The PDK used here is IHP SG13G2 with a modified .lib file: the timing, capacitance and power values were changed, while the .lef, .gds and wire RC files are unchanged. All results below are for the modified .lib, and differ from what the original PDK gives.

`config.mk`:
```
export PLATFORM = ihp-sg13g2
export DESIGN_NAME = cic_decimator
export DESIGN_NICKNAME = d
export VERILOG_FILES = /design/src/rtl/cic_decimator.sv
export SDC_FILE = /design/constraint.sdc
export NUM_CORES = 1
export LEC_CHECK = 0
export ABC_AREA = 1
export BUFFER_PORTS_ARGS = -buffer_cell sg13g2_buf_2
export CAP_MARGIN = 25
export CORE_ASPECT_RATIO = 0.75
export CORE_UTILIZATION = 41
export CTS_CLUSTER_SIZE = 7
export DETAILED_ROUTE_END_ITERATION = 8
export GPL_TIMING_DRIVEN = 0
export HOLD_SLACK_MARGIN = 0.02
export LIB_FILES = /design/modified/sg13g2_stdcell_typ_1p20V_25C.lib
export SKIP_CTS_REPAIR_TIMING = 1
export SYNTH_ARGS = -nofsm -noshare
export SYNTH_HDL_FRONTEND = slang
export SYNTH_SLANG_ARGS = --single-unit
```
`constraint.sdc`:
```
create_clock -name clk -period 23.1 [get_ports clk]
set_clock_uncertainty 0.1 [all_clocks]
set_input_delay 4.62 -clock clk [delete_from_list [all_inputs] [get_ports clk]]
set_output_delay 4.62 -clock clk [all_outputs]
set_load 0.05 [all_outputs]
```
`src/rtl/cic_decimator.sv`:
```
// cic_decimator: programmable-ratio (R = 1,2,4,8,16) Hogenauer CIC decimator
// with gain normalisation, round-half-up and saturation to the Q1.15 format.
// Ports:
//   clk, rst            clock, synchronous active-high reset
//   valid_in, cic_in    input sample strobe and signed sample
//   dec_factor          ratio select (0..4 -> R=2^n, 5..7 -> R=16)
//   bypass              pass cic_in straight through with 1-cycle latency
//   cic_out, valid_out  decimated sample and its one-cycle strobe
//   overflow, underflow saturation flags, pulse with valid_out
// Optional macro CIC_SAT_CNT_EN adds sat_count (out, 16) and
// sat_count_clr (in, 1): a saturating count of saturation events.
module cic_decimator #(
    parameter int DATA_WIDTH   = 16,
    parameter int DATA_FRAC    = 15,
    parameter int N_STAGE      = 5,
    parameter int MAX_DEC_LOG2 = 4,
    parameter int ACC_WIDTH    = DATA_WIDTH + N_STAGE * MAX_DEC_LOG2
) (
    input  logic                         clk,
    input  logic                         rst,
    input  logic                         valid_in,
    input  logic signed [DATA_WIDTH-1:0] cic_in,
    input  logic [2:0]                   dec_factor,
    input  logic                         bypass,
`ifdef CIC_SAT_CNT_EN
    input  logic                         sat_count_clr,
    output logic [15:0]                  sat_count,
`endif
    output logic signed [DATA_WIDTH-1:0] cic_out,
    output logic                         valid_out,
    output logic                         overflow,
    output logic                         underflow
);

    localparam int AW  = ACC_WIDTH;
    localparam int SHW = $clog2(N_STAGE * MAX_DEC_LOG2 + 1);

    // Q1.x format: one sign bit, so full scale is 2^DATA_FRAC LSBs.
    localparam logic signed [AW:0] SMAX =
        (AW+1)'((64'sd1 <<< DATA_FRAC) - 64'sd1);
    localparam logic signed [AW:0] SMIN =
        (AW+1)'(-(64'sd1 <<< DATA_FRAC));

    logic [2:0]                   dec_log2;
    logic [2:0]                   r_q;
    logic                         flush;
    logic [MAX_DEC_LOG2-1:0]      cnt_q;
    logic [MAX_DEC_LOG2-1:0]      cnt_max;
    logic                         dec_evt;

    logic signed [AW-1:0]         in_ext;
    logic signed [AW-1:0]         integ_q [N_STAGE];
    logic signed [AW-1:0]         dly_q   [N_STAGE];
    logic signed [AW-1:0]         dly_d   [N_STAGE];
    logic signed [AW-1:0]         comb_acc;

    logic [SHW-1:0]               shamt;
    logic signed [AW:0]           c_ext;
    logic signed [AW:0]           rnd;
    logic signed [AW:0]           s_val;
    logic signed [DATA_WIDTH-1:0] out_d;
    logic                         ov_d;
    logic                         un_d;

    logic signed [DATA_WIDTH-1:0] out_q;
    logic                         vld_q;
    logic                         ov_q;
    logic                         un_q;

    // Out-of-range selects clamp to the largest supported ratio.
    always_comb begin
        dec_log2 = dec_factor;
        if (dec_factor > 3'(MAX_DEC_LOG2)) begin
            dec_log2 = 3'(MAX_DEC_LOG2);
        end
    end

    assign flush   = (dec_log2 != r_q);
    assign cnt_max = ~({MAX_DEC_LOG2{1'b1}} << r_q);
    assign dec_evt = valid_in && (cnt_q == cnt_max);
    assign in_ext  = {{(AW-DATA_WIDTH){cic_in[DATA_WIDTH-1]}}, cic_in};

    // Comb chain walked from I_N; dly_d[k] is the input of stage k,
    // which is what that stage's delay must remember.
    always_comb begin
        comb_acc = integ_q[N_STAGE-1];
        for (int k = 0; k < N_STAGE; k++) begin
            dly_d[k] = comb_acc;
            comb_acc = comb_acc - dly_q[k];
        end
    end

    // Gain is R^N = 2^(N*log2 R). The rounding constant is half an
    // output LSB, and collapses to zero when the shift is zero.
    always_comb begin
        shamt = SHW'(N_STAGE) * SHW'(r_q);
        c_ext = {comb_acc[AW-1], comb_acc};
        rnd   = ({{AW{1'b0}}, 1'b1} << shamt) >> 1;
        s_val = (c_ext + rnd) >>> shamt;
        ov_d  = (s_val > SMAX);
        un_d  = (s_val < SMIN);
        out_d = s_val[DATA_WIDTH-1:0];
        if (ov_d) begin
            out_d = SMAX[DATA_WIDTH-1:0];
        end else if (un_d) begin
            out_d = SMIN[DATA_WIDTH-1:0];
        end
    end

    always_ff @(posedge clk) begin
        if (rst) begin
            r_q   <= dec_log2;
            cnt_q <= '0;
            for (int k = 0; k < N_STAGE; k++) begin
                integ_q[k] <= '0;
                dly_q[k]   <= '0;
            end
            out_q <= '0;
            vld_q <= 1'b0;
            ov_q  <= 1'b0;
            un_q  <= 1'b0;
        end else if (flush || bypass) begin
            // Ratio change or bypass: filter state is held clear so the
            // next decimated group starts from zero history.
            r_q   <= dec_log2;
            cnt_q <= '0;
            for (int k = 0; k < N_STAGE; k++) begin
                integ_q[k] <= '0;
                dly_q[k]   <= '0;
            end
            ov_q  <= 1'b0;
            un_q  <= 1'b0;
            vld_q <= 1'b0;
            if (!flush) begin
                vld_q <= valid_in;
                if (valid_in) begin
                    out_q <= cic_in;
                end
            end
        end else begin
            vld_q <= 1'b0;
            ov_q  <= 1'b0;
            un_q  <= 1'b0;
            if (valid_in) begin
                integ_q[0] <= integ_q[0] + in_ext;
                for (int k = 1; k < N_STAGE; k++) begin
                    integ_q[k] <= integ_q[k] + integ_q[k-1];
                end
                cnt_q <= dec_evt ? '0 : cnt_q + 1'b1;
                if (dec_evt) begin
                    for (int k = 0; k < N_STAGE; k++) begin
                        dly_q[k] <= dly_d[k];
                    end
                    out_q <= out_d;
                    vld_q <= 1'b1;
                    ov_q  <= ov_d;
                    un_q  <= un_d;
                end
            end
        end
    end

    assign cic_out   = out_q;
    assign valid_out = vld_q;
    assign overflow  = ov_q;
    assign underflow = un_q;

`ifdef CIC_SAT_CNT_EN
    logic [15:0] sat_cnt_q;

    // Counts visible flag pulses; a clear beats a same-cycle increment.
    always_ff @(posedge clk) begin
        if (rst || sat_count_clr) begin
            sat_cnt_q <= '0;
        end else if ((ov_q || un_q) && (sat_cnt_q != 16'hFFFF)) begin
            sat_cnt_q <= sat_cnt_q + 16'd1;
        end
    end

    assign sat_count = sat_cnt_q;
`endif

endmodule
```
`ihp-sg13g2_excerpts/config.mk`:
```
# From ihp-sg13g2/config.mk (excerpt)
# The design's config.mk overrides what is set with ?=.
export DONT_USE_CELLS += \
sg13g2_lgcp_1 \
sg13g2_sighold \
sg13g2_slgcp_1 \
sg13g2_dfrbp_2
export IO_PLACER_V ?= Metal2
export IO_PLACER_H ?= Metal3
export MIN_ROUTING_LAYER    ?= Metal2
export MAX_ROUTING_LAYER    ?= Metal5
```
`ihp-sg13g2_excerpts/tech.lef`:
```
# From ihp-sg13g2/lef/sg13g2_tech.lef (excerpt)
LAYER Metal1
  TYPE ROUTING ;
  DIRECTION HORIZONTAL ;
  PITCH 0.42 ;
  WIDTH 0.16 ;
END Metal1
LAYER Metal2
  TYPE ROUTING ;
  DIRECTION VERTICAL ;
  PITCH 0.48 ;
  WIDTH 0.20 ;
END Metal2
LAYER Metal3
  TYPE ROUTING ;
  DIRECTION HORIZONTAL ;
  PITCH 0.42 ;
  WIDTH 0.20 ;
END Metal3
LAYER Metal4
  TYPE ROUTING ;
  DIRECTION VERTICAL ;
  PITCH 0.48 ;
  WIDTH 0.20 ;
END Metal4
LAYER Metal5
  TYPE ROUTING ;
  DIRECTION HORIZONTAL ;
  PITCH 0.42 ;
  WIDTH 0.20 ;
END Metal5
# From ihp-sg13g2/lef/sg13g2_stdcell.lef (excerpt)
SITE CoreSite
  CLASS CORE ;
  SIZE 0.48 BY 3.78 ;
END CoreSite
```
`ihp-sg13g2_excerpts/setRC.tcl`:
```
# From ihp-sg13g2/setRC.tcl (excerpt)
# Resistance in kohm and capacitance in pF, per um of wire. Final timing uses extracted values instead.
set_layer_rc -layer Metal2 -resistance 2.53519E-03 -capacitance 1.69121E-04
set_layer_rc -layer Metal3 -resistance 1.54329E-03 -capacitance 1.82832E-04
set_layer_rc -layer Metal4 -resistance 6.31424E-04 -capacitance 1.66454E-04
set_layer_rc -layer Metal5 -resistance 6.84051E-04 -capacitance 8.57431E-05
set_wire_rc -signal -resistance 2.07259E-03 -capacitance 1.73072E-04
set_wire_rc -clock -resistance 2.48603E-03 -capacitance 1.44812E-04
```
`ihp-sg13g2_excerpts/modified/cells.lib`:
```
/* modified .lib (not the original values) */
/* An excerpt, not the whole library; the values are the modified ones that the flow read. Cells:
   for some kinds of gate, the type with the most instances after synthesis (run 1). It also covers
   part of the worst setup path after synthesis (run 1). Some of that path's arcs have their delay
   table, with only the index points near the path's slews and loads. Of an arc's conditions, only
   those that set its delay on the path are kept. Further tables are examples, with their first few
   index points only. Other cells, attributes and tables are omitted. */
/* /design/modified/sg13g2_stdcell_typ_1p20V_25C.lib (modified) */
library (sg13g2_stdcell_typ_1p20V_25C) {
  delay_model : table_lookup;
  capacitive_load_unit (1,pf);
  leakage_power_unit : "1pW";
  time_unit : "1ns";
  voltage_unit : "1V";
  nom_voltage : 1.2;
  power_lut_template (POWER_7x7ds1) {
    variable_1 : input_transition_time;
    variable_2 : total_output_net_capacitance;
  }
  lu_table_template (TIMING_DELAY_7x7ds1) {
    variable_1 : input_net_transition;
    variable_2 : total_output_net_capacitance;
  }
  power_lut_template (passive_POWER_7x1ds1) {
    variable_1 : input_transition_time;
  }
  cell (sg13g2_a21oi_1) {
    area : 9.072;
    cell_leakage_power : 210.638;
    pin (Y) {
      direction : "output";
      function : "!((A1*A2)+B1)";
      timing () {
        related_pin : "B1";
        timing_sense : negative_unate;
        timing_type : combinational;
        when : "(A1 * !A2)";
        cell_rise (TIMING_DELAY_7x7ds1) {
          index_1 ("0.0186, 0.0966");
          index_2 ("0.001, 0.0234");
          values ( \
            "0.0641651, 0.257929", \
            "0.103638, 0.309023" \
          );
        }
      }
    }
    pin (A1) {
      direction : "input";
      capacitance : 0.00250155;
    }
    pin (A2) {
      direction : "input";
      capacitance : 0.00253108;
    }
    pin (B1) {
      direction : "input";
      capacitance : 0.00238898;
    }
  }
  cell (sg13g2_and2_1) {
    area : 9.072;
    cell_leakage_power : 162.38;
    pin (X) {
      direction : "output";
      function : "(A*B)";
      timing () {
        related_pin : "A";
        timing_sense : positive_unate;
        timing_type : combinational;
        cell_rise (TIMING_DELAY_7x7ds1) {
          index_1 ("0.0186, 0.0966, 0.174");
          index_2 ("0.001, 0.0234");
          values ( \
            "0.0636456, 0.129679", \
            "0.0945477, 0.161515", \
            "0.114827, 0.182587" \
          );
        }
      }
    }
    pin (A) {
      direction : "input";
      capacitance : 0.00175437;
    }
    pin (B) {
      direction : "input";
      capacitance : 0.00174992;
    }
  }
  cell (sg13g2_buf_1) {
    area : 7.2576;
    cell_leakage_power : 240.491;
    pin (X) {
      direction : "output";
      function : "A";
      timing () {
        related_pin : "A";
        timing_sense : positive_unate;
        timing_type : combinational;
        cell_rise (TIMING_DELAY_7x7ds1) {
          index_1 ("0.0186, 0.0966, 0.174");
          index_2 ("0.001, 0.0234");
          values ( \
            "0.0462218, 0.107243", \
            "0.0771661, 0.138782", \
            "0.0965228, 0.158824" \
          );
        }
      }
    }
    pin (A) {
      direction : "input";
      capacitance : 0.00224076;
    }
  }
  cell (sg13g2_dfrbpq_1) {
    area : 48.9888;
    cell_leakage_power : 1184.4;
    pin (Q) {
      direction : "output";
      function : "IQ";
      timing () {
        related_pin : "CLK";
        timing_sense : non_unate;
        timing_type : rising_edge;
        cell_rise (TIMING_DELAY_7x7ds1) {
          index_1 ("0.0186, 0.0966");
          index_2 ("0.001, 0.0234");
          values ( \
            "0.273546, 0.387723", \
            "0.339295, 0.454479" \
          );
        }
      }
    }
    pin (CLK) {
      direction : "input";
      capacitance : 0.00271429;
      internal_power () {
        rise_power (passive_POWER_7x1ds1) {
          index_1 ("0.0186, 0.0966");
          values ( \
            "0.00784323, 0.00756895" \
          );
        }
      }
    }
    pin (D) {
      direction : "input";
      capacitance : 0.00139123;
    }
    pin (RESET_B) {
      direction : "input";
      capacitance : 0.00498493;
    }
    ff (IQ,IQN) {
      clear : "RESET_B'";
      clocked_on : "CLK";
      next_state : "D";
    }
  }
  cell (sg13g2_inv_1) {
    area : 5.4432;
    cell_leakage_power : 144.907;
    pin (Y) {
      direction : "output";
      function : "!(A)";
      timing () {
        related_pin : "A";
        timing_sense : negative_unate;
        timing_type : combinational;
        cell_rise (TIMING_DELAY_7x7ds1) {
          index_1 ("0.0186, 0.0966");
          index_2 ("0.001, 0.0234");
          values ( \
            "0.0281736, 0.116309", \
            "0.0545718, 0.174509" \
          );
        }
      }
    }
    pin (A) {
      direction : "input";
      capacitance : 0.00229396;
    }
  }
  cell (sg13g2_mux2_1) {
    area : 18.144;
    cell_leakage_power : 369.509;
    pin (X) {
      direction : "output";
      function : "(!S*A0)+(S*A1)";
      timing () {
        related_pin : "A0";
        timing_sense : positive_unate;
        timing_type : combinational;
        cell_rise (TIMING_DELAY_7x7ds1) {
          index_1 ("0.0186, 0.0966, 0.174");
          index_2 ("0.001, 0.0234");
          values ( \
            "0.116644, 0.220909", \
            "0.169077, 0.273834", \
            "0.204757, 0.310833" \
          );
        }
      }
    }
    pin (A0) {
      direction : "input";
      capacitance : 0.00189077;
    }
    pin (A1) {
      direction : "input";
      capacitance : 0.00196153;
    }
    pin (S) {
      direction : "input";
      capacitance : 0.00343421;
    }
  }
  cell (sg13g2_nand2_1) {
    area : 7.2576;
    cell_leakage_power : 119.431;
    pin (Y) {
      direction : "output";
      function : "!(A*B)";
      timing () {
        related_pin : "A";
        timing_sense : negative_unate;
        timing_type : combinational;
        cell_fall (TIMING_DELAY_7x7ds1) {
          index_1 ("0.0966, 0.174");
          index_2 ("0.001, 0.0234, 0.039");
          values ( \
            "0.0698692, 0.218591, 0.303834", \
            "0.08682, 0.265581, 0.356651" \
          );
        }
      }
      internal_power () {
        related_pin : "B";
        rise_power (POWER_7x7ds1) {
          index_1 ("0.0186, 0.0966, 0.174");
          index_2 ("0.001, 0.0234");
          values ( \
            "0.0012468, 0.0013411", \
            "0.00114929, 0.00125409", \
            "0.00122365, 0.00121467" \
          );
        }
      }
    }
    pin (A) {
      direction : "input";
      capacitance : 0.00196243;
    }
    pin (B) {
      direction : "input";
      capacitance : 0.00202512;
    }
  }
  cell (sg13g2_nor2_1) {
    area : 7.2576;
    cell_leakage_power : 113.605;
    pin (Y) {
      direction : "output";
      function : "!(A+B)";
      internal_power () {
        related_pin : "B";
        rise_power (POWER_7x7ds1) {
          index_1 ("0.0186, 0.0966, 0.174");
          index_2 ("0.001, 0.0234, 0.039");
          values ( \
            "0.00236173, 0.00280347, 0.00280612", \
            "0.00227354, 0.00253567, 0.00257322", \
            "0.00243646, 0.00251228, 0.00253241" \
          );
        }
      }
    }
    pin (A) {
      direction : "input";
      capacitance : 0.0022501;
    }
    pin (B) {
      direction : "input";
      capacitance : 0.0021601;
    }
  }
  cell (sg13g2_nor3_1) {
    area : 9.072;
    pin (Y) {
      direction : "output";
      function : "!(A+B+C)";
      timing () {
        related_pin : "C";
        timing_sense : negative_unate;
        timing_type : combinational;
        cell_rise (TIMING_DELAY_7x7ds1) {
          index_1 ("0.0186, 0.0966, 0.174");
          index_2 ("0.001, 0.0234");
          values ( \
            "0.0742095, 0.345469", \
            "0.107903, 0.385182", \
            "0.130137, 0.426123" \
          );
        }
      }
    }
    pin (A) {
      direction : "input";
      capacitance : 0.00222813;
    }
    pin (B) {
      direction : "input";
      capacitance : 0.00223647;
    }
    pin (C) {
      direction : "input";
      capacitance : 0.00214508;
    }
  }
  cell (sg13g2_o21ai_1) {
    area : 9.072;
    cell_leakage_power : 158.3;
    pin (Y) {
      direction : "output";
      function : "!((A1+A2)*B1)";
      timing () {
        related_pin : "B1";
        timing_sense : negative_unate;
        timing_type : combinational;
        when : "(!A1 * A2)";
        cell_rise (TIMING_DELAY_7x7ds1) {
          index_1 ("0.0186, 0.0966, 0.174");
          index_2 ("0.001, 0.0234, 0.039");
          values ( \
            "0.0327641, 0.129829, 0.195189", \
            "0.06249, 0.18407, 0.250851", \
            "0.0781404, 0.229313, 0.301564" \
          );
        }
      }
    }
    pin (A1) {
      direction : "input";
      capacitance : 0.00229265;
    }
    pin (A2) {
      direction : "input";
      capacitance : 0.00227161;
    }
    pin (B1) {
      direction : "input";
      capacitance : 0.00218255;
    }
  }
  cell (sg13g2_or2_1) {
    area : 9.072;
    cell_leakage_power : 259.663;
    pin (X) {
      direction : "output";
      function : "(A+B)";
      timing () {
        related_pin : "A";
        timing_sense : positive_unate;
        timing_type : combinational;
        cell_rise (TIMING_DELAY_7x7ds1) {
          index_1 ("0.0186, 0.0966");
          index_2 ("0.001, 0.0234");
          values ( \
            "0.0789134, 0.171277", \
            "0.130943, 0.224039" \
          );
        }
      }
    }
    pin (A) {
      direction : "input";
      capacitance : 0.00192563;
    }
    pin (B) {
      direction : "input";
      capacitance : 0.00179175;
    }
  }
  cell (sg13g2_tiehi) {
    area : 7.2576;
    cell_leakage_power : 119.616;
    pin (L_HI) {
      direction : "output";
      function : "1";
    }
  }
  cell (sg13g2_xnor2_1) {
    area : 14.5152;
    cell_leakage_power : 253.197;
    pin (Y) {
      direction : "output";
      function : "!(A^B)";
    }
    pin (A) {
      direction : "input";
      capacitance : 0.00371038;
    }
    pin (B) {
      direction : "input";
      capacitance : 0.00335828;
    }
  }
  cell (sg13g2_xor2_1) {
    area : 14.5152;
    pin (X) {
      direction : "output";
      function : "(A^B)";
      timing () {
        related_pin : "B";
        timing_sense : positive_unate;
        timing_type : combinational;
        when : "!A";
        cell_rise (TIMING_DELAY_7x7ds1) {
          index_1 ("0.0186, 0.0966, 0.174");
          index_2 ("0.001, 0.0234, 0.039");
          values ( \
            "0.124266, 0.337556, 0.48508", \
            "0.176252, 0.393148, 0.541922", \
            "0.211597, 0.428619, 0.577375" \
          );
        }
      }
    }
    pin (A) {
      direction : "input";
      capacitance : 0.00379188;
    }
    pin (B) {
      direction : "input";
      capacitance : 0.0033895;
    }
  }
}
```
# results with the modified .lib
# Word level (Yosys, flattened, before mapping)
# Memories as Yosys holds them, arrays and structs flattened.
# Cells that the tools add are included.
[totals]
elab_cells = 109
regBits = 26
ram_bits = 360
memories = 2
inputBits = 23
[memory_table]
columns = ["memory", "words", "word_bits", "rd", "rd_clocked_by_memory_dff", "write_ports", "line_no", "text"]
rows = [
  ["dly_q", 5, 36, 5, 0, 5, "53", "logic signed [AW-1:0] dly_q [N_STAGE];"],
  ["integ_q", 5, 36, 5, 0, 5, "52", "logic signed [AW-1:0] integ_q [N_STAGE];"],
]
[classes]
n_mux = 47
reduce_logical = 9
eq_ne = 3
add_sub_neg = 12
bitwise = 23
mul = 1
shift = 3
n_lt_le_gt_ge = 3
[op_table]
columns = ["operator", "count"]
rows = [
  ["two-way mux 36 bit", 20],
  ["subtractor 36 bit", 5],
  ["adder 36 bit", 4],
  ["two-way mux 16 bit", 7],
  ["adder 36 x 37 -> 37 bit", 1],
  ["greater-than comparator 37 x 16 -> 1 bit, second input constant", 1],
  ["< comparator 37 x 16 -> 1 bit, second input constant", 1],
  ["<< shifter 1 x 5 -> 37 bit, first input constant", 1],
  [">>> shifter 37 x 5 -> 37 bit", 1],
  ["adder 36 x 16 -> 36 bit", 1],
  ["OR 1 bit", 20],
  ["two-way mux 1 bit", 16],
  ["two-way mux 3 bit", 3],
  ["nonzero test 2 bit", 4],
  ["multiplier 3 x 3 -> 5 bit, first input constant", 1],
  ["adder 4 x 1 -> 4 bit, second input constant", 1],
  ["equality test 4 bit", 1],
  ["two-way mux 4 bit", 1],
  ["inverter 4 bit", 1],
  ["AND reduction 4 bit", 1],
  ["OR reduction 4 bit", 1],
  ["<< shifter 4 x 3 -> 4 bit, first input constant", 1],
  ["greater-than comparator 3 bit, second input constant", 1],
  ["inequality test 3 bit", 1],
  ["other kinds (5)", 6],
]

# Depth between registers and ports, before layout
# Gate-level depths: netlist (run 1).
# An unclocked memory read counts as a cell.
[logic_depth]
ltp_word = 14
ltp_mapped = 99

# Worst setup path after synthesis (run 1)
# No wires, ideal clock.
[synth_path]
path_kind = "input -> register"
startpoint = "in cic_in[1]"
endpoint = "mem integ_q[0][35] (netlist bit)"
setup_slack_ns = 13.747
path_stages = 44
setup_time_ns = 0.228
t_arrival_ns = 9.025
cell_sequence = "xor2_1 -> nand2_1 -> o21ai_1 -> o21ai_1 -> a21oi_1 -> inv_1 -> a21oi_1 -> inv_1 -> a21oi_1 -> o21ai_1 -> a21oi_1 -> inv_1 -> a21oi_1 -> nor2_1 -> nor2_1 -> a21oi_1 -> a21oi_1 -> a21oi_1 -> [... 8 more ...] -> nand2_1 -> nor2_1 -> nor2_1 -> nor3_1 -> nor3_1 -> nand3b_1 -> a21o_1 -> nor2b_1 -> nor3_1 -> nand2b_1 -> o21ai_1 -> buf_1 -> a21oi_1 -> inv_1 -> a21oi_1 -> nor3_1 -> o21ai_1 -> a21oi_1"
[synth_lines]
columns = ["element", "line_no", "text"]
rows = [
  ["start, declared", "22", "input logic signed [DATA_WIDTH-1:0] cic_in,"],
  ["end, declared", "52", ""],
]

# Use of the excerpt's cells after synthesis (run 1)
[synth_cell_usage]
columns = ["cell_type", "count", "total_area_um2"]
rows = [
  ["nand2_1", 826, 5994.8],
  ["nor2_1", 733, 5319.8],
  ["inv_1", 660, 3592.5],
  ["o21ai_1", 548, 4971.5],
  ["dfrbpq_1", 386, 18909.7],
  ["a21oi_1", 191, 1732.8],
  ["buf_1", 169, 1226.5],
  ["and2_1", 109, 988.8],
  ["xnor2_1", 86, 1248.3],
  ["xor2_1", 59, 856.4],
  ["nor3_1", 17, 154.2],
  ["or2_1", 7, 63.5],
  ["mux2_1", 2, 36.3],
  ["tiehi", 1, 7.3],
  ["types not in the excerpt (26)", 1609, 17791.6],
  ["total", 5403, 62894.0],
]

# Worst setup path after synthesis (run 1), arc by arc
# No wires, ideal clock.
[synth_path_start]
path_kind = "input -> register"
input_arrival_ns = 4.6200
[synth_path_arcs]
columns = ["cell_type", "pins", "edges", "input_slew_ns", "fanout", "load_pF", "arc_delay_ns", "t_out_ns"]
rows = [
  ["xor2_1", "B -> X", "rise -> rise", 0.0000, 2, 0.0035, 0.1359, 4.7559],
  ["nand2_1", "A -> Y", "rise -> fall", 0.1029, 2, 0.0041, 0.0922, 4.8481],
  ["o21ai_1", "B1 -> Y", "fall -> rise", 0.0672, 2, 0.0058, 0.0752, 4.9233],
  ["o21ai_1", "A2 -> Y", "rise -> fall", 0.1192, 2, 0.0059, 0.1130, 5.0363],
  ["a21oi_1", "A1 -> Y", "fall -> rise", 0.0738, 2, 0.0043, 0.1238, 5.1601],
  ["inv_1", "A -> Y", "rise -> fall", 0.0955, 2, 0.0045, 0.0706, 5.2307],
  ["a21oi_1", "A1 -> Y", "fall -> rise", 0.0478, 1, 0.0023, 0.0936, 5.3243],
  ["inv_1", "A -> Y", "rise -> fall", 0.0735, 3, 0.0073, 0.0734, 5.3977],
  ["a21oi_1", "A1 -> Y", "fall -> rise", 0.0530, 2, 0.0058, 0.1261, 5.5238],
  ["o21ai_1", "A2 -> Y", "rise -> fall", 0.1140, 2, 0.0059, 0.1116, 5.6354],
  ["a21oi_1", "A1 -> Y", "fall -> rise", 0.0744, 2, 0.0057, 0.1364, 5.7718],
  ["inv_1", "A -> Y", "rise -> fall", 0.1120, 1, 0.0025, 0.0650, 5.8368],
  ["[... 20 more ...]", "-", "-", "-", "-", "-", "-", "-"],
  ["a21o_1", "A1 -> X", "fall -> fall", 0.0935, 2, 0.0040, 0.1877, 8.0898],
  ["nor2b_1", "A -> Y", "fall -> rise", 0.0457, 1, 0.0022, 0.0684, 8.1582],
  ["nor3_1", "C -> Y", "rise -> fall", 0.0578, 2, 0.0035, 0.0573, 8.2155],
  ["nand2b_1", "A_N -> Y", "fall -> fall", 0.0552, 2, 0.0041, 0.1200, 8.3354],
  ["o21ai_1", "B1 -> Y", "fall -> rise", 0.0618, 1, 0.0023, 0.0555, 8.3909],
  ["buf_1", "A -> X", "rise -> rise", 0.0834, 3, 0.0068, 0.0879, 8.4788],
  ["a21oi_1", "A1 -> Y", "rise -> fall", 0.0373, 2, 0.0046, 0.0901, 8.5689],
  ["inv_1", "A -> Y", "fall -> rise", 0.0726, 3, 0.0073, 0.0776, 8.6465],
  ["a21oi_1", "B1 -> Y", "rise -> fall", 0.0654, 1, 0.0021, 0.0559, 8.7024],
  ["nor3_1", "C -> Y", "fall -> rise", 0.0625, 2, 0.0050, 0.1418, 8.8442],
  ["o21ai_1", "A2 -> Y", "rise -> fall", 0.1444, 1, 0.0023, 0.0966, 8.9409],
  ["a21oi_1", "B1 -> Y", "fall -> rise", 0.0510, 1, 0.0014, 0.0839, 9.0248],
]
[synth_capture]
t_arrival_ns = 9.0248
t_required_ns = 22.7722
setup_slack_ns = 13.7474

# results with the modified .lib
==> results_dict.tcl, run 1 <==
set metrics [dict create \
    status "complete, no violations" \
    route.final.wire_length_um 135300 \
    final-hold-violation-count 0 \
    final_min_period_over_clock_period_pct 44.51 \
    n_tap_cell 0 \
    numPortBuffers 38 \
    cp-endpoint "integ_q[0][35]$_SDFFCE_PN0P_" \
    netlist-cell-type-count 40 \
    endpoint_kind "flop" \
    placeableCoreArea_um2 152000 \
    total_leakage_power_uw 10.93 \
    netlist_instances 5403 \
    place.detailed.hpwl_um 113600 \
    cts_inserted_buffers 65 \
    timing.slew.headroom_pct 75.05 \
    vias 32610 \
    timing.critical_path.arrival_ns 10.22 \
    multiInputGateArea_um2 36110 \
    cts-htree-levels 3 \
    critical_path_class "primary input to flop" \
    max_cap_violations 0 \
    ys.warnings.count 1 \
    start_util_pct 41.39 \
    max_freq_mhz 97.27 \
    worst_hold_path_type "flop to flop" \
    grt_pass1_vias 32750 \
    worst_r2r_path_depth 87 \
    area_growth_pct 11.18 \
    worst_ep_required_time_ns 23.04 \
    dieArea_um2 182300 \
    place.gp.congestion 0.5028 \
    tightestPinTransition_ns 0.6255 \
    floorplan.die.width_um 487.3 \
    finish.utilization_pct 46.02 \
    r2r_start "integ_q[4][1]$_SDFFCE_PN0P_" \
    antenna_diodes 0 \
    critical-path-max-stage-delay_ns 0.21 \
    clockBufferDepth 3 \
    post_drt_wl_per_cell_um 22.49 \
    peak_supply_drop_mv 1.080 \
    grtUsageTotal_pct 9.559 \
    worst_skew_pair.late_latency_ns 0.28 \
    r2r-end "cic_out[11]$_SDFFE_PP0P_" \
    ioPinCount 42 \
    synth_seq_cells 386 \
    cts_tree "built" \
    timing.critical_path.from "cic_in[1]" \
    post_layout_minimum_cycle_time_ns 10.28 \
    cts_sinks 386 \
    syn_area_per_cell_um2 11.64 \
    final_antenna_net_count 0 \
    clockRootBuffer "sg13g2_buf_16" \
    critPathLaunchType "primary input" \
    post_synthesis_instance_area_um2 62890 \
    grt_setup_unrepaired "false" \
    detail_route.vias_per_cell 5.421 \
    post-route-drc-count 0 \
    final.hold.worst_slack_ns 0.3771 \
    timing.critical_path.fanout_max 3 \
    chipHeight_um 374.2 \
    path_clk_slew_ns 0.02 \
    layout-drive-gt1-share_pct 16.54 \
    seq_area_frac_synth_pct 30.07 \
    fp-row-count 89 \
    grt_first_pass_wirelength_um 209000 \
    number_of_antenna_violations_at_the_first_check_in_global_routing 0 \
    critical-path-slowest-cell "sg13g2_a21oi_1" \
    firstDrtPassIters 5 \
    timing.final.setup_violations 0 \
    grt_max_degree 9 \
    area.sequential_um2 18910 \
    totalNegativeSetupSlack_ns 0 \
    fillCellCount 9600 \
    cp_common_cell "sg13g2_a21oi_1" \
    fanout_violations 0 \
    worst-r2r-setup-slack_ns 13.33 \
    drtIter0Drc 1255 \
    timing.final.max_slew_violations 0 \
    gr-total-overflow 0 \
    design.final.nets 6039 \
    power_per_cell_area_nw_per_um2 19.95 \
]
## cell usage in the layout (no fill, tap or decap), types with 27 or more instances in the layout
cell             count
sg13g2_o21ai_1     548
sg13g2_inv_1       660
sg13g2_nand3_1     418
sg13g2_nor2b_2      42
sg13g2_nand2_1     826
sg13g2_buf_16       92
sg13g2_nor2_1      733
sg13g2_and2_1      109
sg13g2_buf_1       292
sg13g2_a21oi_1     191
sg13g2_nand3b_1     82
sg13g2_tiehi       386
sg13g2_inv_2        48
sg13g2_xor2_1       59
sg13g2_dfrbpq_1    386
sg13g2_nand2b_2     27
sg13g2_buf_2        97
sg13g2_xnor2_1      86
sg13g2_nand2b_1    129
sg13g2_nor2b_1      52
sg13g2_buf_4        28
sg13g2_nor2_2      113
sg13g2_nand2_2     483
## where the power goes
part / switching, uW / total, uW / internal, uW
Clock: 223 / 665 / 433
Sequential: 0.747 / 647 / 645
Combinational: 50.9 / 82.9 / 31.0
Total: 275 / 1390 / 1110
## critical path: cells and delay by family
kind	cells	cell delay [ns]
simple gates	14	1.66
xor+xnor	1	0.19
compound gates	22	3.01
buf+inv	8	0.72
## cell type report
class                           instances  share of cell area (%)
Buffer                                296                   5.267
Tie cell                              386                   4.006
Sequential cell                       386                   27.04
Clock buffer                           67                   4.294
Timing Repair Buffer                  161                   1.770
Multi-Input combinational cell       3992                   51.63
Inverter                              728                   5.988
## Yosys cell counts
library cell,count,area share (%)
sg13g2_nand2_1,826,9.5
sg13g2_nor2_1,733,8.5
sg13g2_inv_1,660,5.7
sg13g2_o21ai_1,548,7.9
sg13g2_nand2_2,483,8.4
sg13g2_nand3_1,418,6.0
sg13g2_dfrbpq_1,386,30
sg13g2_a21oi_1,191,2.8
sg13g2_buf_1,169,2.0
sg13g2_nand2b_1,129,1.9
sg13g2_nor2_2,113,2.0
sg13g2_and2_1,109,1.6
sg13g2_xnor2_1,86,2.0
sg13g2_nand3b_1,82,1.7
sg13g2_xor2_1,59,1.4
sg13g2_buf_2,58,0.84
sg13g2_nor2b_1,52,0.75
sg13g2_inv_2,48,0.55
sg13g2_nor2b_2,42,0.85
sg13g2_buf_4,28,0.65
sg13g2_nand2b_2,27,0.62
sg13g2_buf_16,26,1.9
sg13g2_a21o_1,17,0.34
sg13g2_nor3_1,17,0.25
sg13g2_inv_4,16,0.28
sg13g2_and2_2,15,0.26
sg13g2_buf_8,14,0.53
sg13g2_a21oi_2,12,0.28
sg13g2_a22oi_1,10,0.17
sg13g2_or2_1,7,0.10
sg13g2_a221oi_1,4,0.092
sg13g2_inv_8,4,0.12
sg13g2_nand4_1,4,0.069
sg13g2_nor3_2,3,0.078
sg13g2_mux2_1,2,0.058
sg13g2_a21o_2,1,0.023
sg13g2_and3_1,1,0.020
sg13g2_dlygate4sd2_1,1,0.023
sg13g2_nor4_1,1,0.017
sg13g2_tiehi,1,0.012
## registers in the layout (all words and copies together), names as in the netlist
| signal | cells |
|---|---|
| dly_q | 180 |
| integ_q | 180 |
| cic_out | 16 |
| cnt_q | 4 |
| r_q | 3 |
| overflow | 1 |
| underflow | 1 |
| valid_out | 1 |
## cells by family after synthesis
| group | synth area share [%] |
|---|---|
| compound gates | 11.57 |
| xor+xnor | 3.346 |
| buf+inv | 12.51 |
| flops | 30.07 |
| mux | 0.05770 |
| other cells | 0.01154 |
| simple gates | 42.44 |
## worst min path at each step
stage                                           start                          end  slack (ns)  cells past startpoint
after floorplan           integ_q[1][4]$_SDFFCE_PN0P_  integ_q[1][4]$_SDFFCE_PN0P_        0.34                      2
after global placement    integ_q[2][4]$_SDFFCE_PN0P_  integ_q[2][4]$_SDFFCE_PN0P_        0.36                      2
after detailed placement  dly_q[0][144]$_SDFFCE_PN0P_  dly_q[0][144]$_SDFFCE_PN0P_        0.37                      2
after CTS                  dly_q[0][35]$_SDFFCE_PN0P_   dly_q[0][35]$_SDFFCE_PN0P_        0.38                      2
after global routing      integ_q[2][4]$_SDFFCE_PN0P_  integ_q[2][4]$_SDFFCE_PN0P_        0.40                      2
final                     integ_q[2][4]$_SDFFCE_PN0P_  integ_q[2][4]$_SDFFCE_PN0P_        0.38                      2
## stage by stage
step | instances | worst slack, ns | instance area, um2 | total power, uW
global route | 6016 | 12.09 | 69930 | 1425
CTS | 6016 | 12.88 | 69930 | 1388
global placement | 5826 | 12.64 | 66030 | 727.0
detailed placement | 5949 | 12.57 | 66930 | 731.6
finish | 6016 | 12.82 | 69930 | 1395
floorplan | 5788 | 13.75 | 65690 | 707.3
## metal layers
metal   routed length, um  GRT usage (%)  up-vias
Metal1                  -              -    17920
Metal2              59990          18.79    14260
Metal3              72560          19.10      418
Metal4               2272       0.002298       13
Metal5                451         0.1137        -
Note: power is estimated with default switching activity, not from simulation.
==> run 2: changes to the inputs <==
==> constraint.sdc (replaced) <==
create_clock -name clk -period 10 [get_ports clk]
set_clock_uncertainty 0.1 [all_clocks]
set_input_delay 2 -clock clk [delete_from_list [all_inputs] [get_ports clk]]
set_output_delay 2 -clock clk [all_outputs]
set_load 0.05 [all_outputs]
# results with the modified .lib
==> results_dict.tcl, run 2 (synthesis results as in run 1) <==
set metrics [dict create \
    timing.final.setup_violations 0 \
    final-hold-violation-count 0 \
    timing.slew.headroom_pct 74.34 \
    gr-total-overflow 0 \
    final.hold.worst_slack_ns 0.3771 \
    grt_first_pass_wirelength_um 209000 \
    cts_inserted_buffers 65 \
    wl_metal2_um 60470 \
    timing.critical_path.fanout_max 8 \
    peak_supply_drop_mv 2.502 \
    tightestPinTransition_ns 0.6433 \
    finish.cell_count_without_fillers 6040 \
    drtIter0Drc 1259 \
    design.final.nets 6063 \
    number_of_antenna_violations_at_the_first_check_in_global_routing 0 \
    timing.critical_path.buf_inv 17 \
    place.gp.congestion 0.5028 \
    worst_ep_required_time_ns 9.94 \
    area_growth_pct 11.58 \
    cell_class_contributing_the_biggest_share_of_worst_path_delay "simple AND/OR/NAND/NOR gates" \
    layout-drive-gt1-share_pct 16.85 \
    cp_common_cell "sg13g2_nand2_2" \
    fillCellCount 9593 \
    timing.critical_path.arrival_ns 9.13 \
    report.power.total_uw 3210 \
    grtUsageTotal_pct 9.559 \
    final_min_period_over_clock_period_pct 91.88 \
    post-route-drc-count 0 \
    wl_metal4_um 2087 \
    chipHeight_um 374.2 \
    place.detailed.hpwl_um 113600 \
    dieArea_um2 182300 \
    cts-htree-levels 3 \
    ioPinCount 42 \
    fanout_violations 0 \
    firstDrtPassIters 4 \
    finish.utilization_pct 46.18 \
    critPathLaunchType "flop" \
    fp-row-count 89 \
    critical_path_class "flop to flop" \
    detail_route.vias_per_cell 5.417 \
    max_freq_mhz 108.8 \
    total_leakage_power_uw 10.90 \
    layout_common_cells "sg13g2_nand2_1, sg13g2_nor2_1, sg13g2_inv_1" \
    final_common_cell "sg13g2_nand2_1" \
    power_per_cell_area_nw_per_um2 45.73 \
    dp.cells 5949 \
    placeableCoreArea_um2 152000 \
    timing.final.max_slew_violations 0 \
    worst_skew_pair.late_latency_ns 0.28 \
    totalNegativeSetupSlack_ns 0 \
    cts_sinks 386 \
    numPortBuffers 38 \
    n_tap_cell 0 \
    start_util_pct 41.39 \
    vias 32720 \
    max_cap_violations 0 \
    final_antenna_net_count 0 \
    path_clk_slew_ns 0.02 \
    route.final.wire_length_um 135600 \
    cts_tree "built" \
    antenna_diodes 0 \
    clockRootBuffer "sg13g2_buf_16" \
    post_layout_minimum_cycle_time_ns 9.188 \
    endpoint_kind "flop" \
    metal3_length_um 72590 \
    critical-path-max-stage-delay_ns 0.34 \
    grt_max_degree 9 \
    floorplan.die.width_um 487.3 \
    clockBufferDepth 3 \
    status "complete, no violations" \
    critical-path-slowest-cell "sg13g2_dfrbpq_2" \
    post_drt_wl_per_cell_um 22.45 \
    worst_hold_path_type "flop to flop" \
    grt_pass1_vias 32750 \
]
-- run 2: final timing paths --
path	from	to	slack, ns	cells after the start
worst max-delay path	integ_q[4][1]$_SDFFCE_PN0P_	cic_out[1]$_SDFFE_PP0P_	0.81	80
worst min-delay path	integ_q[2][4]$_SDFFCE_PN0P_	integ_q[2][4]$_SDFFCE_PN0P_	0.38	2
worst max register to register	integ_q[4][1]$_SDFFCE_PN0P_	cic_out[1]$_SDFFE_PP0P_	0.81	80
worst min register to register	integ_q[2][4]$_SDFFCE_PN0P_	integ_q[2][4]$_SDFFCE_PN0P_	0.38	2
-- run 2: per-layer routing --
| layer | part of all wire (%) | GRT usage [%] | vias up |
|---|---|---|---|
| Metal5 | 0.35 | 0.1137 | - |
| Metal4 | 1.5 | 0.002298 | 15 |
| Metal3 | 54 | 19.10 | 404 |
| Metal2 | 45 | 18.79 | 14330 |
| Metal1 | - | - | 17970 |
-- run 2: where the power goes --
group	internal [uW]	switching, uW
Sequential	1490	1.71
Clock	999	517
Combinational	72.1	118
Total	2560	636
-- run 2: tightest hold or removal path, stage by stage, from the launching register on --
cell	delay, ns
sg13g2_dfrbpq_1	0.30
sg13g2_nand2_1	0.06
sg13g2_o21ai_1	0.05
-- run 2: layout make-up --
class                   count  area, um2  share of cell area [%]
tie cells                 386       2801                   3.992
inverters                 728       4188                   5.967
repair buffers            185       1439                   2.050
multi-input cells        3992      36150                   51.51
flip-flops and latches    386      18910                   26.95
plain buffers             296       3683                   5.248
clock buffers              67       3003                   4.279
-- run 2: stage by stage --
step,setup slack (ns),cell area (um2)
after detailed placement,0.2797,66930
after CTS,0.2180,69930
after global routing,-0.009667,70180
after global placement,0.8737,66030
final,0.8116,70180
after floorplan,2.586,65690
==> run 3: changes to the inputs <==
--- a/config.mk
+++ b/config.mk
@@ -9,7 +9,7 @@
 export BUFFER_PORTS_ARGS = -buffer_cell sg13g2_buf_2
 export CAP_MARGIN = 25
 export CORE_ASPECT_RATIO = 0.75
-export CORE_UTILIZATION = 41
+export CORE_UTILIZATION = 40
 export CTS_CLUSTER_SIZE = 7
 export DETAILED_ROUTE_END_ITERATION = 8
 export GPL_TIMING_DRIVEN = 0
# results with the modified .lib
==> results_dict.tcl, run 3 (synthesis results as in run 1) <==
set metrics [dict create \
    status "complete, no violations" \
    power_per_cell_area_nw_per_um2 45.68 \
    start_util_pct 40.42 \
    r2r-end "cic_out[2]$_SDFFE_PP0P_" \
    timing.final.max_slew_violations 0 \
    place.detailed.hpwl_um 113600 \
    final_antenna_net_count 0 \
    cts-htree-levels 3 \
    endpoint_kind "flop" \
    wl_metal4_um 1854 \
    timing.critical_path.fanout_max 8 \
    finish.cell_count_without_fillers 6043 \
    critical-path-max-stage-delay_ns 0.34 \
    path_clk_slew_ns 0.02 \
    grt_max_degree 9 \
    route.final.wire_length_um 135200 \
    wl_metal2_um 60740 \
    metal3_length_um 72340 \
    timing.critical_path.arrival_ns 9.13 \
    postLayoutCellArea_um2 70210 \
    timing.critical_path.from "dly_q[0][1]$_SDFFCE_PN0P_" \
    chipHeight_um 378.4 \
    tightestPinTransition_ns 0.5697 \
    antenna_diodes 0 \
    post_layout_minimum_cycle_time_ns 9.161 \
    n_tap_cell 0 \
    post-route-drc-count 0 \
    number_of_antenna_violations_at_the_first_check_in_global_routing 0 \
    floorplan.die.width_um 492.9 \
    layout_common_cells "sg13g2_nand2_1, sg13g2_nor2_1, sg13g2_inv_1" \
    critPathLaunchType "flop" \
    final_common_cell "sg13g2_nand2_1" \
    grt_pass1_vias 33100 \
    vias 32630 \
    total_leakage_power_uw 11.40 \
    cp_common_cell "sg13g2_nand2_2" \
    worst_r2r_path_depth 93 \
    detailed_place.area_um2 66930 \
    detail_route.vias_per_cell 5.400 \
    clockRootBuffer "sg13g2_buf_16" \
    cell_class_contributing_the_biggest_share_of_worst_path_delay "simple AND/OR/NAND/NOR gates" \
    cp-endpoint "cic_out[2]$_SDFFE_PP0P_" \
    placeableCoreArea_um2 155600 \
    cts_inserted_buffers 65 \
    area_growth_pct 11.63 \
    gr-total-overflow 0 \
    timing.critical_path.buf_inv 25 \
    peak_supply_drop_mv 3.191 \
    layout-drive-gt1-share_pct 16.86 \
    cts_tree "built" \
    design.final.nets 6066 \
    final.hold.worst_slack_ns 0.3771 \
    timing.slew.headroom_pct 77.28 \
    final-hold-violation-count 0 \
    critical_path_class "flop to flop" \
    fp-row-count 90 \
    grtUsageTotal_pct 9.302 \
    worst_ep_required_time_ns 9.97 \
    timing.final.setup_violations 0 \
    final_min_period_over_clock_period_pct 91.61 \
    cts_sinks 386 \
    worst_skew_pair.late_latency_ns 0.28 \
    post_drt_wl_per_cell_um 22.38 \
    critical-path-slowest-cell "sg13g2_dfrbpq_1" \
    fanout_violations 0 \
    dp.cells 5949 \
    grt_first_pass_wirelength_um 210200 \
    r2r_start "dly_q[0][1]$_SDFFCE_PN0P_" \
    path_depth 93 \
    max_cap_violations 0 \
    dieArea_um2 186500 \
    place.gp.congestion 0.4987 \
    numPortBuffers 38 \
    worst-r2r-setup-slack_ns 0.84 \
    worst_hold_path_type "flop to flop" \
    max_freq_mhz 109.2 \
    firstDrtPassIters 4 \
    fillCellCount 9878 \
    drtIter0Drc 1386 \
    clockBufferDepth 3 \
    ioPinCount 42 \
]
run 3: worst min path at each step:
| stage | slack, ns | end | from | depth (start not counted) |
|---|---|---|---|---|
| after global routing | 0.40 | dly_q[0][35]$_SDFFCE_PN0P_ | dly_q[0][35]$_SDFFCE_PN0P_ | 2 |
| after floorplan | 0.34 | integ_q[1][4]$_SDFFCE_PN0P_ | integ_q[1][4]$_SDFFCE_PN0P_ | 2 |
| final | 0.38 | integ_q[2][4]$_SDFFCE_PN0P_ | integ_q[2][4]$_SDFFCE_PN0P_ | 2 |
| after global placement | 0.36 | integ_q[2][4]$_SDFFCE_PN0P_ | integ_q[2][4]$_SDFFCE_PN0P_ | 2 |
| after detailed placement | 0.36 | integ_q[2][4]$_SDFFCE_PN0P_ | integ_q[2][4]$_SDFFCE_PN0P_ | 2 |
| after CTS | 0.37 | integ_q[2][4]$_SDFFCE_PN0P_ | integ_q[2][4]$_SDFFCE_PN0P_ | 2 |
run 3: worst min-delay path, cell delays in order, from the launching register on:
cell and delay, ns:
sg13g2_dfrbpq_1 0.30, sg13g2_nand2_1 0.06, sg13g2_o21ai_1 0.05
run 3: final cells by class:
type	count	area, um2	share of cell area [%]
Clock buffer	67	3003	4.277
Buffer	296	3683	5.246
Timing Repair Buffer	188	1466	2.088
Multi-Input combinational cell	3992	36150	51.50
Tie cell	386	2801	3.990
Inverter	728	4188	5.965
Sequential cell	386	18910	26.94
run 3: routing by layer:
layer | global-route usage, % | vias up | share of wire [%]
Metal5 | 0.06534 | - | 0.23
Metal4 | 0.03344 | 7 | 1.4
Metal2 | 18.25 | 14270 | 45
Metal3 | 18.64 | 381 | 53
Metal1 | - | 17970 | -
run 3: power breakdown:
part | internal, uW | switching (uW)
logic | 71.8 | 118
clock network | 999 | 513
registers | 1490 | 1.74
total | 2560 | 633
run 3: per-stage QoR:
stage	util (%)	power (uW)	TNS (ns)	setup slack (ns)
3_5_place_dp	43.01	1688	0	0.2521
6_report	45.11	3207	0	0.8392
2_1_floorplan	-	1632	0	2.586
4_1_cts	44.94	3203	0	0.2279
3_3_place_gp	42.43	1678	0	0.9206
5_1_grt	45.11	3289	-0.4511	-0.06338
